`src/rtl/pbl_pkg.sv`:
```
// pbl_pkg -- shared codes for the naval-battle game controller.
//   state_t   : FSM state codes, also driven out as `phase`
//   MODE_*    : 2-bit phase request codes from the mode switches
//   RES_*     : 2-bit last-shot result codes
//   ROW_MAX / COL_MAX : highest valid row / column of the 7x5 grid
package pbl_pkg;

    typedef enum logic [2:0] {
        IDLE   = 3'd0,
        PLACED = 3'd1,
        WIN    = 3'd2,
        LOSE   = 3'd3
    } state_t;

    localparam logic [1:0] MODE_CLR = 2'b00;
    localparam logic [1:0] MODE_POS = 2'b01;
    localparam logic [1:0] MODE_AT  = 2'b10;
    localparam logic [1:0] MODE_RSV = 2'b11;

    localparam logic [1:0] RES_NONE = 2'b00;
    localparam logic [1:0] RES_MISS = 2'b01;
    localparam logic [1:0] RES_HIT  = 2'b10;
    localparam logic [1:0] RES_REJ  = 2'b11;

    localparam logic [2:0] ROW_MAX = 3'd6;
    localparam logic [2:0] COL_MAX = 3'd4;

endpackage

```
`src/rtl/btn_debounce.sv`:
```
// btn_debounce -- turns the raw confirmation button into a one-cycle pulse.
// Build option: DEBOUNCE_EN
//   defined   : 2-flop sync, DEB_CYCLES-cycle stability filter, edge detect;
//               press is high in cycle 2+DEB_CYCLES+1 after a clean edge.
//   undefined : filter bypassed; press 3 cycles after the input edge.
// Ports:
//   clk      in  system clock
//   Nclr     in  asynchronous active-low reset
//   btn_raw  in  raw asynchronous active-high button
//   press    out registered one-cycle pulse per debounced rising edge
module btn_debounce #(
    parameter int DEB_CYCLES = 65536
) (
    input  logic clk,
    input  logic Nclr,
    input  logic btn_raw,
    output logic press
);

    logic sync_a;
    logic sync_b;
    logic level;
    logic level_d;

    always_ff @(posedge clk or negedge Nclr) begin
        if (!Nclr) begin
            sync_a <= 1'b0;
            sync_b <= 1'b0;
        end else begin
            // NOTE: non-blocking assignments make the two flops a real
            // shift chain; blocking ones would collapse it to one stage.
            sync_a <= btn_raw;
            sync_b <= sync_a;
        end
    end

`ifdef DEBOUNCE_EN
    localparam int CW = (DEB_CYCLES < 2) ? 1 : $clog2(DEB_CYCLES);

    logic [CW-1:0] stable_cnt;

    // The level follows the synchronized button only after it has
    // disagreed with the level for DEB_CYCLES consecutive cycles; any
    // bounce back to agreement restarts the count.
    always_ff @(posedge clk or negedge Nclr) begin
        if (!Nclr) begin
            level      <= 1'b0;
            stable_cnt <= '0;
        end else if (sync_b == level) begin
            stable_cnt <= '0;
        end else if (stable_cnt == CW'(DEB_CYCLES - 1)) begin
            level      <= sync_b;
            stable_cnt <= '0;
        end else begin
            stable_cnt <= stable_cnt + 1'b1;
        end
    end
`else
    assign level = sync_b;
`endif

    always_ff @(posedge clk or negedge Nclr) begin
        if (!Nclr) begin
            level_d <= 1'b0;
            press   <= 1'b0;
        end else begin
            level_d <= level;
            press   <= level & ~level_d;
        end
    end

endmodule

```
`src/rtl/batalha_ctrl.sv`:
```
// batalha_ctrl -- game-phase controller for the naval-battle datapath.
// Build option: DEBOUNCE_EN (selects the button stability filter).
// Ports:
//   clk, Nclr            clock, asynchronous active-low reset
//   button_confirmation  raw confirmation button
//   mode[1:0]            00 clear, 01 position, 10 attack, 11 reserved
//   coord[5:0]           [5:3] row, [2:0] column
//   ship_hit             position-matrix bit at coord
//   already_shot         attack-matrix bit at coord
//   pos_we / at_we / mat_clr  one-cycle matrix write strobes
//   phase[2:0]           FSM state code
//   result[1:0]          last shot result
//   shots[4:0] hits[5:0] valid shots taken / hits scored
module batalha_ctrl
    import pbl_pkg::*;
#(
    parameter int MAX_SHOTS  = 16,
    parameter int SHIP_CELLS = 7,
    parameter int DEB_CYCLES = 65536
) (
    input  logic       clk,
    input  logic       Nclr,
    input  logic       button_confirmation,
    input  logic [1:0] mode,
    input  logic [5:0] coord,
    input  logic       ship_hit,
    input  logic       already_shot,
    output logic       pos_we,
    output logic       at_we,
    output logic       mat_clr,
    output logic [2:0] phase,
    output logic [1:0] result,
    output logic [4:0] shots,
    output logic [5:0] hits
);

    logic press;

    btn_debounce #(.DEB_CYCLES(DEB_CYCLES)) u_debounce (
        .clk     (clk),
        .Nclr    (Nclr),
        .btn_raw (button_confirmation),
        .press   (press)
    );

    state_t     state, state_n;
    logic       pos_we_n, at_we_n, mat_clr_n;
    logic [1:0] result_n;
    logic [4:0] shots_n;
    logic [5:0] hits_n;
    logic [2:0] row, col;

    assign row   = coord[5:3];
    assign col   = coord[2:0];
    assign phase = state;

    always_ff @(posedge clk or negedge Nclr) begin
        if (!Nclr) begin
            state   <= IDLE;
            pos_we  <= 1'b0;
            at_we   <= 1'b0;
            mat_clr <= 1'b0;
            result  <= RES_NONE;
            shots   <= '0;
            hits    <= '0;
        end else begin
            state   <= state_n;
            pos_we  <= pos_we_n;
            at_we   <= at_we_n;
            mat_clr <= mat_clr_n;
            result  <= result_n;
            shots   <= shots_n;
            hits    <= hits_n;
        end
    end

    always_comb begin
        // NOTE: every output gets a default first so no path leaves one
        // unassigned, which would infer a latch.
        state_n   = state;
        pos_we_n  = 1'b0;
        at_we_n   = 1'b0;
        mat_clr_n = 1'b0;
        result_n  = result;
        shots_n   = shots;
        hits_n    = hits;

        if (press) begin
            case (mode)
                MODE_CLR: begin
                    mat_clr_n = 1'b1;
                    result_n  = RES_NONE;
                    shots_n   = '0;
                    hits_n    = '0;
                    state_n   = IDLE;
                end
                MODE_POS: begin
                    if (state == IDLE || state == PLACED) begin
                        pos_we_n = 1'b1;
                        state_n  = PLACED;
                    end
                end
                MODE_AT: begin
                    if (state == PLACED) begin
                        if (row > ROW_MAX || col > COL_MAX || already_shot) begin
                            result_n = RES_REJ;
                        end else begin
                            at_we_n = 1'b1;
                            shots_n = shots + 5'd1;
                            if (ship_hit) begin
                                hits_n   = hits + 6'd1;
                                result_n = RES_HIT;
                            end else begin
                                result_n = RES_MISS;
                            end
                            // End-of-game test uses the post-shot counts;
                            // a winning last shot is a win, not a loss.
                            if (hits_n == 6'(SHIP_CELLS)) begin
                                state_n = WIN;
                            end else if (shots_n == 5'(MAX_SHOTS)) begin
                                state_n = LOSE;
                            end
                        end
                    end
                end
                default: ;  // MODE_RSV: ignored in every state
            endcase
        end
    end

endmodule

```
`config.mk`:
```
export PLATFORM = ihp-sg13g2
export DESIGN_NAME = batalha_ctrl
export DESIGN_NICKNAME = d
export VERILOG_FILES = /design/src/rtl/pbl_pkg.sv /design/src/rtl/btn_debounce.sv /design/src/rtl/batalha_ctrl.sv
export SDC_FILE = /design/constraint.sdc
export NUM_CORES = 1
export LEC_CHECK = 0
export ABC_AREA = 1
export BUFFER_PORTS_ARGS = -buffer_cell sg13g2_buf_2
export CORE_AREA = 18 18 81 84
export CTS_BUF_LIST = sg13g2_buf_4
export DETAILED_ROUTE_END_ITERATION = 12
export DIE_AREA = 0 0 99 102
export PLACE_DENSITY_LB_ADDON = 0.15
export SLEW_MARGIN = 20
export SYNTH_ARGS = -nofsm -noshare
export SYNTH_HDL_FRONTEND = slang
export SYNTH_HIERARCHICAL = 1
export SYNTH_SLANG_ARGS = --single-unit
```
`constraint.sdc`:
```
create_clock -name clk -period 1.3 [get_ports clk]
set_input_delay 0.26 -clock clk [delete_from_list [all_inputs] [get_ports clk]]
set_output_delay 0.26 -clock clk [all_outputs]
set_load 0.03 [all_outputs]
```
* Word level (Yosys, flattened, before mapping) *
Index checks and enable logic that the tools add are counted.

storage, ports and cells
  register bits = 23
  bits of input ports = 13

cells by class
  equal/unequal tests = 9
  magnitude comparators = 2
  multiplexer cells = 30
  bitwise operators = 2
  reduce and logical (&&, ||, !) cells = 10
  add/sub/neg operators = 2

operators by type and width
  kind                                            number
  2-to-1 mux 6 bit                                7
  2-to-1 mux 3 bit                                5
  one-hot mux 6 bit (2 select lines)              1
  2-to-1 mux 5 bit                                2
  one-hot mux 5 bit (2 select lines)              1
  2-to-1 mux 1 bit                                9
  one-hot mux 3 bit (3 select lines)              1
  adder 6 x 1 -> 6 bit (second input constant)    1
  == test 6 x 3 -> 1 bit (second input constant)  1
  > comparator 3 bit (second input constant)      2
  2-to-1 mux 2 bit                                3
  inequality test 2 bit (second input constant)   3
  AND reduction 6 bit                             1
  adder 5 x 1 -> 5 bit (second input constant)    1
  == test 5 bit (second input constant)           1
  one-hot mux 2 bit (2 select lines)              1
  AND reduction 4 bit                             1
  == test 3 x 1 -> 1 bit (second input constant)  1
  zero test 3 bit                                 1
  logical OR 1 bit                                3
  inequality test 3 bit (second input constant)   1
  AND reduction 3 bit                             1
  nonzero test 3 bit                              1
  == test 2 x 1 -> 1 bit (second input constant)  1
  5 further kinds                                 5

* Longest topological paths before layout *
Gate-level depths: netlist of the first run.

  depth in word-level cells = 12
  depth in mapped cells = 11
  gate-level depth less buffers = 11

* Hierarchy *
Netlist of the first run, hierarchy kept.

modules (own cells, without submodules)
  module        seq. area each (µm²)  cells each  area an instance (µm²)  times used
  batalha_ctrl  881.8                 112         1,700.1                 1
  btn_debounce  196.0                 6           214.1                   1

* Least setup slack after synthesis of the first run *
No wires, ideal clock.

  path kind = register to register
  start point = register hits[0]
  end point = register state[1], in the netlist phase[1]
  data required time = 1.182 ns
  library setup time = 0.118 ns
  period minus slack after synthesis = 1.089 ns
  path slack = 0.211 ns
  arrival time = 0.971 ns
  stages on the path, launching flop included = 11
  cell sequence = dfrbpq_1 nand2_2 nor2_2 nand3_1 nand2b_2 nand3_1 nand2_1 nand2_2 nand2_2 nand2_1 nand2_1

between the ends
  cells in the longest elaborated chain, start to end = 11
  elaborated cells on any way between the ends = 13
  classes of those cells = add/sub: 1; eq/ne: 2; mux: 9; reduce/logical: 1

ends and longest elaborated chain
  item                                RTL line             RTL
  from (decl)                         batalha_ctrl.sv:34   output logic [5:0] hits
  from (signal assigned)              batalha_ctrl.sv:73   hits <= hits_n;
  adder 6 x 1 -> 6 bit                batalha_ctrl.sv:111  hits_n = hits + 6'd1;
  2-to-1 mux 6 bit (*)                batalha_ctrl.sv:110  if (ship_hit) begin
  2-to-1 mux 6 bit (*)                batalha_ctrl.sv:105  if (row > ROW_MAX || col > COL_MAX || already_shot) begin
  2-to-1 mux 6 bit (*)                batalha_ctrl.sv:104  if (state == PLACED) begin
  2-to-1 mux 6 bit (*)                batalha_ctrl.sv:89   case (mode)
  2-to-1 mux 6 bit (*)                batalha_ctrl.sv:88   if (press) begin
  == test 6 x 3 -> 1 bit (*)          batalha_ctrl.sv:118  if (hits_n == 6'(SHIP_CELLS)) begin
  2-to-1 mux 3 bit                    batalha_ctrl.sv:118
  2-to-1 mux 3 bit                    batalha_ctrl.sv:105
  2-to-1 mux 3 bit                    batalha_ctrl.sv:104
  one-hot mux 3 bit (3 select lines)  batalha_ctrl.sv:89
  to (signal assigned)                batalha_ctrl.sv:67   state <= state_n;
  to (decl)                           batalha_ctrl.sv:46   state_t state, state_n;

Every way passes the cells marked *; elsewhere a longest branch is shown, timed or not. The select of a mux whose other input is x is not followed.
A chain may end at the register's enable or synchronous reset.

* Worst setup path after layout of the first run *
  start point = register hits[0]
  end point = register state[0], in the netlist phase[0]

The elaborated chain is that of the path after synthesis.

==> results of run 1 <==
kinds of logic (layout without fill, tap and decap cells):
group | after synthesis | in the layout
AO/OA/AOI/OAI | 22 | 22
flip-flops | 22 | 22
AND/OR/NAND/NOR | 51 | 51
XOR/XNOR | 1 | 1
other | 1 | 1
multiplexers | 1 | 1
buffers and inverters | 20 | 61
final timing paths:
path                                          end  slack, ps  depth (start not counted)
worst min register to register   u_debounce/level        200                          0
worst min-delay path            u_debounce/sync_a        160                          1
min in group asynchronous                shots[4]        320                          1
worst max register to register           phase[0]        160                         10
max in group asynchronous                phase[1]        690                          2
worst max-delay path                     phase[0]        160                         10
through the flow:
step	area, µm²	util [%]	power, mW
2_1_floorplan	1910	-	1.35
3_3_place_gp	2220	55.3	1.49
3_5_place_dp	2220	55.3	1.50
4_1_cts	2300	57.4	1.78
5_1_grt	2300	57.4	1.86
6_report	2300	57.4	1.77
state kept, by name (all words and copies together), names as in the netlist:
| register | flops |
|---|---|
| u_debounce/level_d | 1 |
| hits | 6 |
| u_debounce/sync_a | 1 |
| u_debounce/press | 1 |
| shots | 5 |
| at_we | 1 |
| result | 2 |
| u_debounce/level | 1 |
| pos_we | 1 |
| phase | 2 |
| mat_clr | 1 |
cells in the final DEF (no fill, tap or decap):
master / n
and2_1: 1
nand3_1: 7
inv_1: 17
buf_4: 5
inv_4: 3
a21oi_1: 8
dfrbpq_1: 22
nand2b_1: 1
buf_2: 31
xor2_1: 1
nor2b_2: 1
nand3b_1: 1
tielo: 1
nand2_1: 14
nand2b_2: 1
nand2_2: 5
mux2_1: 1
buf_1: 4
inv_2: 1
nor2_2: 5
o21ai_1: 12
a21oi_2: 2
nand4_1: 3
nor2_1: 9
nor3_1: 3
critical path: stages, from the launching register on:
cell	delay, ps
dfrbpq_1	230
nand2_2	90
nor2_2	110
nand3_1	130
nand2b_2	50
nand3_1	130
nand2_1	80
nand2_2	70
nand2_2	40
nand2_1	50
nand2_1	30
power by group:
| group | total [mW] | switching [mW] | internal, mW |
|---|---|---|---|
| logic | 0.347 | 0.225 | 0.122 |
| clock network | 0.289 | 0.143 | 0.146 |
| registers | 1.13 | 0.0659 | 1.07 |
routing by layer:
| metal | up-vias | part of all wire [%] | GRT usage (%) |
|---|---|---|---|
| Metal2 | 384 | 52 | 13.5 |
| Metal1 | 476 | - | - |
| Metal5 | - | 0 | 0 |
| Metal4 | 0 | 1.5 | 0 |
| Metal3 | 14 | 46 | 8.29 |
final cells by class:
| type | count | area, µm² |
|---|---|---|
| fillers | 228 | 1710 |
| flip-flops and latches | 22 | 1080 |
| multi-input cells | 75 | 700 |
| repair buffers | 35 | 310 |
| inverters | 19 | 122 |
| clock buffers | 5 | 72.6 |
| clock inverters | 2 | 10.9 |
| tie cells | 1 | 7.26 |
==> flow_summary.json, run 1 <==
{
  "avgRoutedWirePerCell_um": 21.7,
  "startpoint": "hits[0]",
  "synth_area_leaders": "dfrbpq_1 (56%), o21ai_1 (5.7%), nand2_1 (5.3%), inv_1 (4.3%), a21oi_1 (3.8%)",
  "diodes": 0,
  "rsz0062_at_grt": "no",
  "syn-instance-count": 118,
  "hold_violations": 0,
  "die_area_um2": 10100,
  "first_pass_iters": 4,
  "worstHoldStart": "button_confirmation",
  "cts_sinks": 22,
  "cts_tree": "done",
  "drt_first_iter_violations": 72,
  "layout_setup_ws_ps": 162,
  "worstReg2RegStart": "hits[0]",
  "yosysWarnings": 4,
  "htree_levels": 2,
  "syn_area_um2": 1910,
  "synth_mux_area_share_pct": 0.948,
  "synth_comb_area_leader": "simple AND/OR/NAND/NOR gates",
  "metal2_length_mm": 1.80,
  "totalWireLength_mm": 3.44,
  "required_ps": 1370,
  "powerDensity_nw_per_um2": 769,
  "syn-num-nets": 131,
  "vias": 874,
  "worst_pin_slew_ps": 220,
  "root_buffer": "buf_4",
  "path_clk_slew_ps": 40,
  "drv_slew": 0,
  "preCtsSetupSlack_ps": 76.1,
  "synth_compound_area_share_pct": 11.0,
  "cts_buffer_depth": 2,
  "pin_count": 32,
  "drive_gt1_share_pct": 34.0,
  "cts_made_buffers": 5,
  "ys_seq_area_share_pct": 56.3,
  "ys_seq_elements": 22,
  "ys.flop_type": "dfrbpq_1",
  "drv_fanout": 0,
  "yosys-top-cells-count": "dfrbpq_1 (22), inv_1 (15), nand2_1 (14), o21ai_1 (12), nor2_1 (9)",
  "fin_nets": 172,
  "yosys.area.top_type": "dfrbpq_1",
  "cts_hold_buf": 0,
  "taps": 0,
  "placed_cells": 152,
  "dpl.hpwl_mm": 2.78,
  "cp.arrival_ps": 1210,
  "cp_max_fo": 5,
  "hold_ws_ps": 156,
  "antenna_found_initial": 0,
  "setup_viol": 0,
  "synth.most_common_cell": "dfrbpq_1",
  "path_class": "reg2reg",
  "vias_per_cell": 5.50,
  "grt_max_degree": 9,
  "cts_setup_buffers": 0,
  "peakVddDrop_v": 0.00501,
  "hold_class": "in2reg",
  "drtAntennaViolNets": 0,
  "initial_core_util_pct": 47.7,
  "power.leakage_nw": 118,
  "synth_xor_area_share_pct": 0.758,
  "numPortBuffers": 30,
  "yosysTopAreaCellShare_pct": 56.3,
  "synthSimpleGateAreaFrac_pct": 23.9,
  "critPathCaptureType": "register",
  "grt_pass1_vias": 936,
  "clk_latency_ps": 190,
  "maxCapViolCount": 0,
  "fin_tns_setup_ps": 0,
  "grt_pass1_wl_mm": 5.71,
  "route.metal4.wl_um": 52,
  "dieHeight_um": 102,
  "cts_resized": 0,
  "synth_cell_types": 23,
  "drc": 0,
  "timing.fmax_mhz": 879,
  "status": "finished, final reports clean",
  "core_area_um2": 4010,
  "final_cell_count_no_fill": 159,
  "slew_headroom_pct": 91.2,
  "final.min_clock_period_ps": 1140,
  "rows": 17,
  "gr-total-overflow": 0,
  "metal3RoutedLength_mm": 1.59,
  "track_usage_pct": 5.33,
  "area_growth_pct": 20.2,
  "dieWidth_um": 99,
  "startpoint_type": "register",
  "fin_crit_sh_pct": 87.5,
  "finClkSkew_ps": 2.94,
  "synth.avg_cell_area_um2": 16.2,
  "routabilityCongestion": 0.469
}
No activity file was read; power rests on OpenSTA's default activity.
==> run 2, diff against run 1 <==
- CORE_AREA: 18 18 81 84 -> default
- CORE_MARGIN: default -> 18
- CORE_UTILIZATION: default -> 40
- DIE_AREA: 0 0 99 102 -> default
- clock period: 1.3 -> 1.1 ns (I/O delays scaled with it)
==> run 2 against run 1 <==
  * Clock skew up 4.0 ps
  * Register-to-register slack worse by 110 ps
  * Setup slack worse by 110 ps
  * Fmax up 8.4%
  * Via count up 5.1%
  * Critical endpoint unchanged
  * First-iteration DRC count down 13%
  * Hold slack worse by 43 ps
  * Design area up 7.1%
==> flow_summary.json, run 2 (synthesis results as in run 1) <==
{
  "routabilityCongestion": 0.455,
  "powerDensity_nw_per_um2": 870,
  "finClkSkew_ps": 6.99,
  "area_growth_pct": 28.7,
  "root_buffer": "buf_4",
  "critPathCaptureType": "register",
  "totalWireLength_mm": 3.79,
  "placed_cells": 163,
  "final_cell_count_no_fill": 176,
  "route.metal4.wl_um": 67,
  "fin_nets": 189,
  "final.min_clock_period_ps": 1050,
  "startpoint_type": "register",
  "fillers": 284,
  "hold_ws_ps": 112,
  "initial_core_util_pct": 41.0,
  "grt_pass1_vias": 994,
  "drv_fanout": 0,
  "pin_count": 32,
  "worst_pin_slew_ps": 202,
  "cts_sinks": 22,
  "drc": 0,
  "dieWidth_um": 105,
  "cts_tree": "done",
  "antenna_found_initial": 0,
  "path_clk_slew_ps": 50,
  "required_ps": 1180,
  "fin_crit_sh_pct": 95.5,
  "slew_headroom_pct": 91.9,
  "fin_area_um2": 2460,
  "dieHeight_um": 105,
  "power.leakage_nw": 149,
  "largest_register": "hits",
  "status": "finished, final reports clean",
  "vias_per_cell": 5.22,
  "gr-total-overflow": 0,
  "first_pass_iters": 4,
  "htree_levels": 2,
  "preCtsSetupSlack_ps": -17.6,
  "largest_reg_flops": 6,
  "dpl.hpwl_mm": 3.00,
  "layout_setup_ws_ps": 49.8,
  "clk_latency_ps": 200,
  "numPortBuffers": 30,
  "hold_class": "in2reg",
  "layout_commonest_cell": "buf_2",
  "die_area_um2": 11100,
  "grt_max_degree": 9,
  "drt_first_iter_violations": 63,
  "diodes": 0,
  "rows": 18,
  "cp_max_fo": 4,
  "drv_slew": 0,
  "hold_violations": 0,
  "cp.arrival_ps": 1130,
  "peakVddDrop_v": 0.00509,
  "top_regs": "hits: 6 flops, shots: 5 flops",
  "timing.fmax_mhz": 952,
  "setup_viol": 0,
  "cts_hold_buf": 0,
  "grt_pass1_wl_mm": 6.07,
  "layout_common_cells": "buf_2 (32), buf_1 (19), dfrbpq_1 (18), inv_1 (17), o21ai_1 (12)",
  "metal3RoutedLength_mm": 1.58,
  "core_area_um2": 4670,
  "drtAntennaViolNets": 0,
  "cts_buffer_depth": 2,
  "track_usage_pct": 5.16,
  "cts_made_buffers": 5,
  "drive_gt1_share_pct": 36.4,
  "maxCapViolCount": 0,
  "vias": 919,
  "metal2_length_mm": 2.14,
  "dpl-instance-area_um2": 2320,
  "avgRoutedWirePerCell_um": 21.6,
  "path_class": "reg2reg",
  "rsz0062_at_grt": "yes",
  "highest_layer": "Metal4",
  "taps": 0
}
run 2: cell types whose count changed in the layout (fill, tap and decap cells not counted), sizes merged:
cell | previous run | this run
buf | 40 | 57
run 2: layout make-up:
cell class | count | area, µm² | share of cell area, %
sequential | 22 | 1090 | 44.0
multi-input combinational | 75 | 715 | 29.0
inverter | 19 | 122 | 4.93
tie | 1 | 7.26 | 0.295
clock inverter | 2 | 10.9 | 0.442
clock buffer | 5 | 72.6 | 2.95
timing repair buffer | 52 | 452 | 18.3
run 2: what timing repair did:
action	CTS	global route
setup buffers	0	6
endpoints found under the setup margin	0	4
resized for setup	0	8
run 2: critical path: stages (launching register included):
cell and delay [ps]:
dfrbpq_2 200, nand2_2 60, nor2_2 90, nand3_1 120, nand2b_2 50, nand3_1 130
buf_1 110, nand3_1 40, nand3_1 90, nand2_1 50
run 2: path summary, 6_finish.rpt:
path                            slack [ps]                 from                 to  depth (start not counted)
min in group asynchronous              270                 Nclr           shots[0]                          1
worst max register to register          50              hits[2]           phase[0]                          9
worst max-delay path                    50              hits[2]           phase[0]                          9
worst min-delay path                   110  button_confirmation  u_debounce/sync_a                          1
max in group asynchronous              560                 Nclr             pos_we                          2
worst min register to register         200    u_debounce/sync_a   u_debounce/level                          0
run 2: metal layers:
layer | up-vias | GRT usage (%)
Metal1 | 513 | -
Metal2 | 398 | 14.0
Metal3 | 8 | 7.42
Metal4 | 0 | 0.179
Metal5 | - | 0
run 2: report_power, final:
part	internal, mW	switching (mW)	total (mW)
Sequential	1.27	0.0672	1.34
Combinational	0.166	0.284	0.450
Clock	0.173	0.185	0.359
Total	1.61	0.537	2.14
run 2: stage by stage:
stage	util, %	power, mW	setup TNS (ps)
floorplan	-	1.59	0
global placement	49.6	1.78	-0.105
detailed placement	49.6	1.78	-22.1
CTS	51.4	2.15	0
global route	52.8	2.25	-95.9
finish	52.8	2.14	0
==> run 3, diff against run 2 <==
- CORE_UTILIZATION: 40 -> 45
==> run 3 against run 2 <==
  * Power fell by 1.1%
  * Via count up 0.87%
  * Hold slack improved by 4.3 ps
  * First-iteration DRC count is 7.9% higher
  * Die area down 7.4%
  * Cell count is 2.8% lower
==> flow_summary.json, run 3 (synthesis results as in run 1) <==
{
  "status": "finished, final reports clean",
  "top_regs": "hits: 6 flops, shots: 5 flops",
  "numPortBuffers": 30,
  "drv_slew": 0,
  "cts_sinks": 22,
  "fin_area_um2": 2390,
  "largest_reg_flops": 6,
  "cpLargestDelayFamily": "simple AND/OR/NAND/NOR gates",
  "initial_core_util_pct": 46.0,
  "cts_buffer_depth": 2,
  "multi_input_area_um2": 704,
  "fin_crit_sh_pct": 92.1,
  "fin_util_pct": 57.4,
  "core_area_um2": 4160,
  "final.min_clock_period_ps": 1010,
  "critPathCaptureType": "register",
  "cp_common_cell": "nand2_2",
  "slowest_delay_ps": 210,
  "peakVddDrop_v": 0.00449,
  "grt_max_degree": 9,
  "clk_latency_ps": 190,
  "taps": 0,
  "cts_hold_buf": 0,
  "preCtsSetupSlack_ps": -35.8,
  "path_clk_slew_ps": 50,
  "fillers": 237,
  "largest_register": "hits",
  "cts_made_buffers": 5,
  "p_total_mw": 2.12,
  "timing.fmax_mhz": 988,
  "hold_violations": 0,
  "area_growth_pct": 24.9,
  "drive_gt1_share_pct": 32.2,
  "setup_viol": 0,
  "drt_first_iter_violations": 68,
  "htree_levels": 2,
  "hold_class": "in2reg",
  "pin_count": 32,
  "layout_commonest_cell": "buf_2",
  "antenna_found_initial": 0,
  "reg2reg_to": "hits[3]",
  "die_area_um2": 10200,
  "grt_pass1_wl_mm": 6.00,
  "dieWidth_um": 101,
  "layout_setup_ws_ps": 87.4,
  "worstHoldStart": "button_confirmation",
  "vias": 927,
  "ff_latch_area_um2": 1080,
  "rsz0062_at_grt": "yes",
  "rows": 17,
  "dpl-instance-area_um2": 2290,
  "required_ps": 1170,
  "crit_slowest_cell": "dfrbpq_1",
  "reg2reg_slack_ps": 90,
  "cp_max_fo": 8,
  "layout_common_cells": "buf_2 (30), dfrbpq_1 (21), inv_1 (17), buf_1 (17), nand2_1 (13)",
  "dieHeight_um": 101,
  "routabilityCongestion": 0.507,
  "first_pass_iters": 4,
  "totalWireLength_mm": 3.67,
  "drc": 0,
  "power.leakage_nw": 122,
  "reg2regPathDepth": 6,
  "finClkSkew_ps": 5.43,
  "maxCapViolCount": 0,
  "worst_pin_slew_ps": 230,
  "drv_fanout": 0,
  "cts_tree": "done",
  "root_buffer": "buf_4",
  "diodes": 0,
  "cp_num_buf_inv": 0,
  "avgRoutedWirePerCell_um": 21.5,
  "dpl.hpwl_mm": 2.93,
  "path_class": "reg2reg",
  "powerDensity_nw_per_um2": 887,
  "fin_nets": 184,
  "vias_per_cell": 5.42,
  "drtAntennaViolNets": 0,
  "grt_pass1_vias": 931,
  "slew_headroom_pct": 90.8,
  "gr-total-overflow": 0,
  "worstReg2RegStart": "phase[0]",
  "worstPathCellList": "nand2_2 > a21oi_2 > nor2b_2 > nand2_2 > a21oi_1 > o21ai_1",
  "min_path_cells": 1,
  "worstHoldEndpoint": "u_debounce/sync_a",
  "track_usage_pct": 5.46,
  "startpoint_type": "register",
  "cp.arrival_ps": 1080
}
==> run 3: repair_timing <==
action	CTS	global route
endpoints found under the setup margin	0	8
gates resized for setup	0	2
setup buffers	0	2
==> run 3: worst register-to-register path, delay by kind of cell, from the launching register on <==
family / cells / stage delay [ps]
AND/OR/NAND/NOR: 3 / 360
AO/OA/AOI/OAI: 3 / 310
flip-flops: 1 / 210
==> run 3: final cells by class <==
cell class | count | share of cell area (%)
flip-flops and latches | 22 | 45.1
multi-input cells | 75 | 29.4
repair buffers | 47 | 16.5
inverters | 19 | 5.08
clock buffers | 5 | 3.03
clock inverters | 2 | 0.455
tie cells | 1 | 0.303
==> run 3: worst max path at each step <==
stage	startpoint	end	slack, ps	depth (start not counted)
after global placement	coord[1]	shots[4]	10	8
after global routing	phase[0]	hits[3]	-2	6
final	phase[0]	hits[3]	90	6
after CTS	phase[0]	shots[4]	50	7
after detailed placement	coord[1]	phase[1]	-40	8
after floorplan	hits[0]	phase[1]	10	10
==> run 3: layer usage <==
layer   vias to the layer above  global-route usage, %  wire (µm)
Metal4                        0                      0         68
Metal2                      404                   14.6       2000
Metal3                       16                   8.12       1610
Metal5                        -                      0          0
Metal1                      507                      -          -
==> run 3: power by group <==
part           total (mW)  internal, mW  switching [mW]
sequential           1.34          1.26          0.0752
combinational       0.433         0.155           0.278
clock               0.350         0.173           0.177
==> run 3: per-stage QoR <==
step	setup TNS (ps)	cells	hold slack [ps]
after floorplan	0	118	184
after global placement	0	162	185
after detailed placement	-65.5	162	191
after CTS	0	169	111
after global routing	-4.03	171	95.9
final	0	171	117
